## config.mk

```make
export PLATFORM = asap7
export DESIGN_NAME = hazard_ctrl_unit
export DESIGN_NICKNAME = d
export VERILOG_FILES = /design/src/rtl/hazard_ctrl_unit.sv
export SDC_FILE = /design/constraint.sdc
export NUM_CORES = 1
export LEC_CHECK = 0
export BUFFER_PORTS_ARGS = -buffer_cell BUFx2_ASAP7_75t_R
export CAP_MARGIN = 10
export CORE_MARGIN = 1
export CORE_UTILIZATION = 50
export CORNER = BC
export CTS_CLUSTER_SIZE = 16
export DETAILED_ROUTE_END_ITERATION = 8
export PLACE_DENSITY = 0.79
export REMOVE_ABC_BUFFERS = 1
export SYNTH_ARGS = -nofsm -noshare
export SYNTH_HDL_FRONTEND = slang
export SYNTH_SLANG_ARGS = --single-unit
```

## constraint.sdc

```tcl
# times in ps, capacitances in fF
create_clock -name clk -period 271 [get_ports clk]
set_input_delay 27.1 -clock clk [delete_from_list [all_inputs] [get_ports clk]]
set_output_delay 27.1 -clock clk [all_outputs]
set_load 3 [all_outputs]
```

## src/rtl/hazard_ctrl_unit.sv

```systemverilog
// rtl/hazard_ctrl_unit.sv - load-use / branch-operand hazard controller beside the ID stage
// Inserts LOAD_LAT bubbles per load-use, stalls ID branches on producers, holds on mem wait.
module hazard_ctrl_unit #(
    parameter int REG_W        = 5,
    parameter int LOAD_LAT     = 1,
    parameter bit BRANCH_IN_ID = 1'b1,
    parameter int PERF_W       = 16,
    localparam int CNT_W       = $clog2(LOAD_LAT + 1)
) (
    input  logic              clk,
    input  logic              reset,
    input  logic              id_ex_mem_read,
    input  logic              id_ex_reg_write,
    input  logic [REG_W-1:0]  id_ex_rd,
    input  logic              ex_mem_mem_read,
    input  logic [REG_W-1:0]  ex_mem_rd,
    input  logic [REG_W-1:0]  if_id_rs,
    input  logic [REG_W-1:0]  if_id_rt,
    input  logic              if_id_uses_rt,
    input  logic              if_id_is_branch,
    input  logic              branch_taken,
    input  logic              mem_busy,
    output logic              pc_write,
    output logic              if_id_write,
    output logic              stall_mux,
    output logic              if_id_flush,
    output logic              pipe_hold,
    output logic [CNT_W-1:0]  stall_cnt,
    output logic [PERF_W-1:0] perf_stalls
);

    typedef enum logic {RUN, LU_STALL} state_t;

    state_t            r_state;
    logic [CNT_W-1:0]  r_cnt;
    logic [PERF_W-1:0] r_perf;

    logic w_ex_hit;
    logic w_mem_hit;
    logic w_lu_haz;
    logic w_br_haz;
    logic w_bubble;

    // Register 0 is hardwired zero, so it can never carry a dependency.
    function automatic logic f_src_hit(input logic [REG_W-1:0] x);
        return (x != '0) && ((x == if_id_rs) || (if_id_uses_rt && (x == if_id_rt)));
    endfunction

    assign w_ex_hit  = f_src_hit(id_ex_rd);
    assign w_mem_hit = f_src_hit(ex_mem_rd);
    assign w_lu_haz  = id_ex_mem_read && w_ex_hit;
    assign w_br_haz  = BRANCH_IN_ID && if_id_is_branch &&
                       ((id_ex_reg_write && w_ex_hit) || (ex_mem_mem_read && w_mem_hit));
    assign w_bubble  = !mem_busy && ((r_state == LU_STALL) || w_lu_haz || w_br_haz);

    always_comb begin
        pc_write    = 1'b0;
        if_id_write = 1'b0;
        stall_mux   = 1'b0;
        if_id_flush = 1'b0;
        pipe_hold   = 1'b0;
        if (reset) begin
            pc_write = 1'b0;
        end else if (mem_busy) begin
            // Frozen, not killed: the ID instruction keeps its control signals.
            pipe_hold = 1'b1;
            stall_mux = 1'b1;
        end else if (!w_bubble) begin
            pc_write    = 1'b1;
            if_id_write = 1'b1;
            stall_mux   = 1'b1;
            if_id_flush = branch_taken;
        end
    end

    always_ff @(posedge clk or posedge reset) begin
        if (reset) begin
            r_state <= RUN;
            r_cnt   <= '0;
            r_perf  <= '0;
        end else if (!mem_busy) begin
            case (r_state)
                RUN: begin
                    if (w_lu_haz && (LOAD_LAT > 1)) begin
                        r_state <= LU_STALL;
                        r_cnt   <= CNT_W'(LOAD_LAT - 1);
                    end
                end
                LU_STALL: begin
                    if (r_cnt == CNT_W'(1)) begin
                        r_state <= RUN;
                        r_cnt   <= '0;
                    end else begin
                        r_cnt <= r_cnt - CNT_W'(1);
                    end
                end
                default: begin
                    r_state <= RUN;
                    r_cnt   <= '0;
                end
            endcase
            if (w_bubble && (r_perf != '1)) begin
                r_perf <= r_perf + PERF_W'(1);
            end
        end
    end

    assign stall_cnt   = r_cnt;
    assign perf_stalls = r_perf;

endmodule

```

==> run metrics, run 1 <==
final non-filler cell total=251; crit-path max cell delay=55 ps; Core Area=36.9 µm²; P&R area growth vs syn=28.8%; routability cong.=0.523; routed len/inst=1.48 µm; Critical Path Sink Type=flop; part of the power in combinational logic=0.513; critical path class=flop to flop; # port buffers=50; FFs w/ async S/R, synth=1.00; internal power=310 µW; sequential area share after synthesis=0.346; crit path DAT=252 ps; Power Density=20,200 mW/mm²; IO Count=51; Clock power frac=0.122; Tightest Pin Transition=45.1 ps; Worst VDD drop=0.00694 V; Static Leak=16.3 nW; Tot Pwr=514 µW; clock buffer depth=2; Max Transition Viols Final=0; DR vias=1,424; synth cell count leaders=INVx1, XNOR2x2, DFFASRHQNx1, XNOR2x1, AND4x2; flops & latches, synth=18; post-synth top area cell=DFFASRHQNx1; clk_skew=2.40 ps; fraction of final layout cells sized beyond drive strength 1=0.493; status=finished, final reports clean; Num CTS Buffers=3; Net count, final=237; largest net degree at the start of global routing=19; cts hold-fix bufs=0; Area after DPL=25.0 µm²; top cells by area, synth=DFFASRHQNx1, XNOR2x2, XNOR2x1; Post-CTS Repair Setup Buffers=0; drt first-iter violations=10; gr ovfl total=0; Die X=8.28 µm; Skew-Pair Late Insertion Delay=34 ps; first-pass GRT wire length=627 µm; max cap viols=0; count leader, synth=INVx1; H-Tree Depth=1; hold path depth=2; DR pass1 iterations=3; vias in the first global route=1,496; Register-to-Register Path Depth=6; finished layout cell area=25.4 µm²; period utilization=0.853; Mapped Avg Cell Area=0.143 µm²; final setup vio count=0; synth warn=1; relative slew slack=0.859; number of vias per cell=5.67; number of diodes=0; CP max-delay cell=DFFASRHQNx1; Tot GR Track Use=0.0722; Post-CTS Resized=0; Flop pwr share=0.365; Total Wirelength=371 µm; min cycle time layout=231 ps; Min-Delay Startpoint=mem_busy; Hold Violations, Final=0; fmax=4330 MHz; chip height=8.28 µm; post-route ant nets=0; post-synthesis cell type count=29; std cell rows=22; top cell type's share of synthesized area=0.346; worst endpoint required time=292 ps; Starting Density=0.535; die area=68.6 µm²; HP Class=input port to flop; worst r2r src=perf_stalls[2]; synthesized cell area=19.7 µm²; Clock Tree Root=BUFx2; Sink Count=18; Hold EP=r_state; worst reg-to-reg setup slack=40 ps; setup TNS=0 ps; CP Launch Type=flop; CTS tree=built; RR Endpoint=perf_stalls[10]; worst path cell trace=OR4x2, OR5x1, OR3x1, AND2x4, AND4x2, XNOR2x2; RSZ-0062 raised after global routing=no; cells after synthesis=138; crit path max fanout=14; Residual DRC=0; switching share of power=0.397; # fillers=183; top_reg_cell synth=DFFASRHQNx1; Post-Place Cells=247; HPWL reported at the end of detailed placement=324 µm; clk slew on worst S/H paths=22 ps; switching pwr=204 µW
-- worst max-delay path: cells and delay by family, from the launching register on --
family | cells | cell delay (ps)
xor gates and xnor gates | 1 | 19
DFF | 1 | 55
and+or+nand+nor | 5 | 141
-- power by group through the flow --
stage	Combinational [mW]	Clock (mW)	Sequential, mW
after global routing	0.275	0.0671	0.191
after CTS	0.265	0.0642	0.188
after floorplan	0.199	0	0.186
final	0.263	0.0628	0.188
after detailed placement	0.264	0	0.191
after global placement	0.261	0	0.190
-- state kept, by name, indices dropped and copies added, names as in the netlist --
signal       count
perf_stalls     16
r_state          1
stall_cnt        1
-- through the flow --
stage	worst slack [ps]	utilization	hold WS (ps)
2_1_floorplan	53.2	-	31.5
3_3_place_gp	45.3	0.679	41.2
3_5_place_dp	43.2	0.679	41.8
4_1_cts	41.2	0.689	13.6
5_1_grt	34.3	0.689	13.6
6_report	39.8	0.689	13.8
-- how the worst max path moves through the flow --
stage | slack [ps] | endpoint | start | cells past startpoint
3_5_place_dp | 43 | perf_stalls[13] | ex_mem_rd[1] | 8
6_report | 40 | perf_stalls[10] | perf_stalls[2] | 6
2_1_floorplan | 53 | perf_stalls[10] | perf_stalls[2] | 6
3_3_place_gp | 45 | perf_stalls[13] | ex_mem_rd[1] | 8
5_1_grt | 34 | perf_stalls[10] | perf_stalls[2] | 6
4_1_cts | 41 | perf_stalls[12] | perf_stalls[2] | 6
-- logic make-up (layout without fill, tap and decap cells) --
group | Yosys count | after routing | share of synthesized area
XOR/XNOR | 34 | 34 | 0.283
AND/OR/NAND/NOR | 43 | 43 | 0.222
AO/OA/AOI/OAI | 10 | 10 | 0.0547
other | 1 | 18 | 0.00222
buffers and inverters | 32 | 84 | 0.0931
flip-flops | 18 | 18 | 0.346
-- final cells by class --
cell class | instances | area [µm²] | share of cell area
Multi-Input combinational cell | 87 | 11.0 | 0.434
Sequential cell | 18 | 6.82 | 0.268
Timing Repair Buffer | 53 | 3.91 | 0.154
Tap cell | 44 | 1.28 | 0.0505
Inverter | 27 | 1.20 | 0.0470
Tie cell | 18 | 0.787 | 0.0310
Clock buffer | 4 | 0.394 | 0.0155
-- placed cells by master (no fill, tap or decap), types with 4 or more instances in the layout --
master and count:
AND2x2 4, AND3x1 5, AND4x2 7, BUFx2 53
DFFASRHQNx1 18, INVx1 26, NOR2x1 6, OR4x1 4
TIEHIx1 18, XNOR2x1 9, XNOR2x2 25
-- layer usage --
metal,vias up,part of all wire,track usage,routed length [µm]
M1,556,-,-,-
M2,764,0.33,0.135,123
M3,81,0.49,0.142,180
M4,23,0.12,0.0372,45
M5,0,0.059,0.0415,22
M6,0,0,0,0
M7,-,0,0,0
Note: power is estimated with default switching activity, not from simulation.
==> run 2, diff against run 1 <==
Settings changed: ABC_AREA set to 1, PLACE_DENSITY 0.79 to 0.77.
==> run 2 against run 1 <==
Against the previous run:
- power fell by 45%
- clock power rose by 2%
- combinational power fell by 51%
- critical path depth rose by 2
- cell count rose by 14%
- via count rose by 18%
- cell area rose by 22%
- fmax fell by 2.5%
- register-to-register slack got worse by 6 ps
- clock skew rose by 0.58 ps
- non-clock buffer count fell by 1
- critical endpoint is now perf_stalls[0]
- largest cell class unchanged
- highest routed layer unchanged
==> run metrics, run 2 <==
Flop pwr share=0.319 (was 0.365); period utilization=0.875 (was 0.853); final setup vio count=0 (unchanged); Critical Path Sink Type=flop (unchanged); min cycle time layout=237 ps (was 231 ps); Clock Tree Root=BUFx2 (unchanged); Core Area=49.7 µm² (was 36.9 µm²); fin util=0.622 (was 0.689); cells after synthesis=167 (was 138); first-pass GRT wire length=756 µm (was 627 µm); RSZ-0062 raised after global routing=no (unchanged); Net count, final=265 (was 237); worst slack, placed=35.5 ps (was 43.2 ps); std cell rows=26 (was 22); synth cell count leaders=OAI21x1, XOR2x2, INVx1, DFFASRHQNx1, NOR2x1 (was INVx1, XNOR2x2, DFFASRHQNx1, XNOR2x1, AND4x2); most frequent cells in the layout=BUFx2, OAI21x1, XOR2x2, INVx1 (was BUFx2, INVx1, XNOR2x2, DFFASRHQNx1, TIEHIx1); die area=83.0 µm² (was 68.6 µm²); HPWL reported at the end of detailed placement=386 µm (was 324 µm); routability cong.=0.537 (was 0.523); setup TNS=0 ps (unchanged); CP delay by family, top=simple AND/OR/NAND/NOR gates (unchanged); routed len/inst=1.57 µm (was 1.48 µm); Max Transition Viols Final=0 (unchanged); cts hold-fix bufs=0 (unchanged); synth warn=1 (unchanged); gr ovfl total=0 (unchanged); H-Tree Depth=1 (unchanged); Tot GR Track Use=0.0736 (was 0.0722); Total Wirelength=452 µm (was 371 µm); Bufs and invs on worst path=0 (unchanged); count leader, synth=OAI21x1 (was INVx1); critical path class=flop to flop (unchanged); max FFs per register=16 (unchanged); post-route ant nets=0 (unchanged); max cap viols=0 (unchanged); drt first-iter violations=30 (was 10); chip height=9.11 µm (was 8.28 µm); clock buffer depth=2 (unchanged); worst setup margin=33.8 ps (was 39.8 ps); CP max-delay cell=DFFASRHQNx1 (unchanged); Sink Count=18 (unchanged); fmax=4220 MHz (was 4330 MHz); Tightest Pin Transition=74.1 ps (was 45.1 ps); Skew-Pair Late Insertion Delay=34 ps (about the same); internal power=169 µW (was 310 µW); part of the power in combinational logic=0.456 (was 0.513); DR vias=1,685 (was 1,424); crit-path max cell delay=63 ps (was 55 ps); Hold Violations, Final=0 (unchanged); top cells by area, synth=DFFASRHQNx1, XOR2x2, OAI21x1 (was DFFASRHQNx1, XNOR2x2, XNOR2x1); number of vias per cell=5.87 (was 5.67); flops & latches, synth=18 (unchanged); CP Launch Type=flop (unchanged); clk_skew=2.98 ps (was 2.40 ps); FFs w/ async S/R, synth=1.00 (unchanged); HP Class=input port to flop (unchanged); Mapped Avg Cell Area=0.151 µm² (was 0.143 µm²); Die X=9.11 µm (was 8.28 µm); crit path max fanout=15 (was 14); top_reg_cell synth=DFFASRHQNx1 (unchanged); DR pass1 iterations=3 (unchanged); switching pwr=116 µW (was 204 µW); sequential area share after synthesis=0.270 (was 0.346); post-synthesis cell type count=27 (was 29); crit path DAT=261 ps (was 252 ps); status=finished, final reports clean (unchanged); Starting Density=0.509 (was 0.535); IO Count=51 (unchanged); Power Density=9220 mW/mm² (was 20,200 mW/mm²); clk slew on worst S/H paths=23 ps (was 22 ps); fraction of final layout cells sized beyond drive strength 1=0.472 (was 0.493); Worst VDD drop=0.00308 V (was 0.00694 V); number of diodes=0 (unchanged); Post-CTS Resized=0 (unchanged); Residual DRC=0 (unchanged); P&R area growth vs syn=22.3% (was 28.8%); largest net degree at the start of global routing=19 (unchanged); CTS tree=built (unchanged); Clock power frac=0.224 (was 0.122); worst path cell trace=NOR2x2, NAND3x2, NOR3x2, NAND3x2, NOR2x2, NAND3x1, NAND2x2, XOR2x2 (was OR4x2, OR5x1, OR3x1, AND2x4, AND4x2, XNOR2x2); vias in the first global route=1,722 (was 1,496); post-synth top area cell=DFFASRHQNx1 (unchanged); worst endpoint required time=295 ps (was 292 ps); Post-CTS Repair Setup Buffers=0 (unchanged); top cell type's share of synthesized area=0.270 (was 0.346); Num CTS Buffers=3 (unchanged); most common cell after layout, fill and taps aside=BUFx2 (unchanged); synthesized cell area=25.3 µm² (was 19.7 µm²); switching share of power=0.406 (was 0.397); relative slew slack=0.768 (was 0.859); Static Leak=17.6 nW (was 16.3 nW); # port buffers=50 (unchanged)
## run 2: cell count changes in the layout (fill, tap and decap cells not counted), sizes merged, moves of 8 or more
cell	previous run	this run
XNOR2	34	11
NOR2	6	14
NOR3	0	8
OAI21	1	30
NAND2	1	9
NAND3	0	8
XOR2	0	24
AND4	10	1
## run 2: final timing paths
path                                startpoint               to  slack [ps]  cells past startpoint
worst max-delay path            perf_stalls[0]   perf_stalls[0]          34                      8
worst min-delay path                  mem_busy          r_state           9                      2
worst max register to register  perf_stalls[0]   perf_stalls[0]          34                      8
worst min register to register       stall_cnt          r_state          48                      1
max in group asynchronous                reset  perf_stalls[13]         236                      3
min in group asynchronous                reset          r_state          17                      3
## run 2: cell families after synthesis
group | share of synthesized area
buffers and inverters | 0.0756
and+or+nand+nor | 0.254
AOI/OAI and AO/OA | 0.176
other | 0.00173
DFF | 0.270
xor gates and xnor gates | 0.222
## run 2: power by group through the flow
stage / Sequential (mW) / Clock, mW / Combinational [mW]
final: 0.0910 / 0.0640 / 0.130
after global placement: 0.0926 / 0 / 0.129
after CTS: 0.0911 / 0.0646 / 0.131
after floorplan: 0.0920 / 0 / 0.0977
after global routing: 0.0919 / 0.0673 / 0.135
after detailed placement: 0.0932 / 0 / 0.130
## run 2: metal layers
| metal | global-route usage | vias to the layer above | wire length (µm) |
|---|---|---|---|
| M1 | - | 646 | - |
| M2 | 0.153 | 904 | 164 |
| M3 | 0.144 | 98 | 215 |
| M4 | 0.0324 | 37 | 39 |
| M5 | 0.0311 | 0 | 33 |
| M6 | 0 | 0 | 0 |
| M7 | 0 | - | 0 |
## run 2: metrics by stage
stage,hold WS (ps),total power [mW],cell area (µm²),instances
2_1_floorplan,32.6,0.190,25.1,179
3_3_place_gp,47.6,0.222,30.5,283
3_5_place_dp,48.1,0.223,30.5,283
4_1_cts,8.92,0.286,30.9,287
5_1_grt,8.22,0.294,30.9,287
6_report,8.82,0.285,30.9,287
## run 2: cell type report
cell class / count / area [µm²]
tie cells: 18 / 0.787
multi-input cells: 121 / 16.5
flip-flops and latches: 18 / 6.82
clock buffers: 4 / 0.394
fillers: 294 / 18.7
well taps: 52 / 1.52
repair buffers: 52 / 3.88
inverters: 22 / 1.02
## run 2: worst reg2reg max path: stages, from the launching register on
cell	delay (ps)
DFFASRHQNx1	63
NOR2x2	21
NAND3x2	17
NOR3x2	15
NAND3x2	17
NOR2x2	14
NAND3x1	15
NAND2x2	30
XOR2x2	35
==> run 3, diff against run 2 <==
Settings changed: REMOVE_ABC_BUFFERS 1 to not set.
==> run 3 against run 2 <==
Against the previous run:
- die area unchanged
- sequential cell count unchanged
- setup slack gained 7.4 ps
- worst hold slack barely moved
- critical endpoint is now perf_stalls[12]
==> run metrics, run 3 (synthesis results as in run 2) <==
status=finished, final reports clean (unchanged); DR vias=1,621 (was 1,685); first-pass GRT wire length=744 µm (was 756 µm); worst reg-to-reg setup slack=41 ps (was 34 ps); Reg area=6.82 µm² (unchanged); DR pass1 iterations=2 (was 3); CTS tree=built (unchanged); IO Count=51 (unchanged); Residual DRC=0 (unchanged); Clock Tree Root=BUFx2 (unchanged); Net count, final=267 (was 265); Critical Path End=perf_stalls[12] (was perf_stalls[0]); crit path max fanout=10 (was 15); worst r2r src=perf_stalls[1] (was perf_stalls[0]); chip height=9.11 µm (unchanged); fmax=4350 MHz (was 4220 MHz); multi-input logic area=16.5 µm² (unchanged); # fillers=274 (was 294); Post-CTS Resized=0 (unchanged); Num CTS Buffers=3 (unchanged); max cap viols=0 (unchanged); clk slew on worst S/H paths=25 ps (was 23 ps); Total Wirelength=437 µm (was 452 µm); post-route ant nets=0 (unchanged); Core Area=49.7 µm² (unchanged); Post-CTS Repair Setup Buffers=0 (unchanged); Hold Violations, Final=0 (unchanged); Starting Density=0.509 (unchanged); cts hold-fix bufs=0 (unchanged); Tot GR Track Use=0.0720 (was 0.0736); P&R area growth vs syn=22.8% (was 22.3%); final setup vio count=0 (unchanged); fraction of final layout cells sized beyond drive strength 1=0.477 (was 0.472); setup TNS=0 ps (unchanged); gr ovfl total=0 (unchanged); HPWL reported at the end of detailed placement=381 µm (was 386 µm); largest net degree at the start of global routing=21 (was 19); vias in the first global route=1,611 (was 1,722); relative slew slack=0.798 (was 0.768); Worst Setup SP=perf_stalls[1] (was perf_stalls[0]); HP Class=input port to flop (unchanged); most common cell after layout, fill and taps aside=BUFx2 (unchanged); die area=83.0 µm² (unchanged); RR Endpoint=perf_stalls[12] (was perf_stalls[0]); Skew-Pair Late Insertion Delay=34 ps (about the same); Static Leak=17.7 nW (was 17.6 nW); Tightest Pin Transition=64.7 ps (was 74.1 ps); critical path class=flop to flop (unchanged); min cycle time layout=230 ps (was 237 ps); RSZ-0062 raised after global routing=no (unchanged); Worst VDD drop=0.00303 V (was 0.00308 V); period utilization=0.848 (was 0.875); clock buffer depth=2 (unchanged); max FFs per register=16 (unchanged); most frequent cells in the layout=BUFx2, OAI21x1, XOR2x2, INVx1 (unchanged); worst endpoint required time=292 ps (was 295 ps); CP Launch Type=flop (unchanged); clk_skew=2.87 ps (was 2.98 ps); Die X=9.11 µm (unchanged); Tot Pwr=289 µW (was 285 µW); Sink Count=18 (unchanged); Register-to-Register Path Depth=9 (was 8); number of vias per cell=5.61 (was 5.87); drt first-iter violations=30 (unchanged); std cell rows=26 (unchanged); # port buffers=50 (unchanged); number of diodes=0 (unchanged); Max Transition Viols Final=0 (unchanged); routed len/inst=1.51 µm (was 1.57 µm); H-Tree Depth=1 (unchanged); crit path DAT=251 ps (was 261 ps); routability cong.=0.538 (was 0.537); Power Density=9320 mW/mm² (was 9220 mW/mm²); Critical Path Sink Type=flop (unchanged)
## run 3: cell types whose count changed in the layout (fill, tap and decap cells not counted), sizes merged
| cell | change |
|---|---|
| BUF | +2 |
## run 3: layout make-up
type | instances | area share
inverters | 22 | 0.0329
repair buffers | 54 | 0.129
clock buffers | 4 | 0.0127
multi-input cells | 121 | 0.531
tie cells | 18 | 0.0254
well taps | 52 | 0.0489
flip-flops and latches | 18 | 0.220
## run 3: worst min-delay path by stage
stage	start	endpoint	slack [ps]	cells after the start
final	mem_busy	r_state	9	2
after global routing	mem_busy	r_state	8	2
after global placement	stall_cnt	r_state	47	1
after CTS	mem_busy	r_state	9	2
after floorplan	mem_busy	r_state	33	1
after detailed placement	stall_cnt	r_state	47	1
## run 3: layer usage
| layer | wire length, µm | global-route usage |
|---|---|---|
| M2 | 160 | 0.159 |
| M3 | 208 | 0.135 |
| M4 | 50 | 0.0349 |
| M5 | 18 | 0.0242 |
| M6 | 0 | 0 |
| M7 | 0 | 0 |
## run 3: through the flow
step	cell area (µm²)	hold slack [ps]	utilization	setup WS, ps	cells
2_1_floorplan	26.0	32.6	-	65.3	184
3_3_place_gp	30.6	46.7	0.617	48.1	285
3_5_place_dp	30.6	47.4	0.617	44.6	285
4_1_cts	31.0	8.89	0.625	41.9	289
5_1_grt	31.0	8.20	0.625	32.7	289
6_report	31.0	8.82	0.625	41.2	289
## run 3: worst max-delay path, stage by stage (launching register included)
cell and delay [ps]:
DFFASRHQNx1 60, NOR2x2 17, NAND3x2 16, NOR3x2 15, NAND3x2 16, NOR2x2 14
NAND3x1 15, NAND2x2 22, BUFx3 27, OAI21x1 11
## run 3: where the power goes
group / internal, mW / switching (mW)
clock network: 0.0316 / 0.0332
registers: 0.0733 / 0.0137
logic: 0.0678 / 0.0696
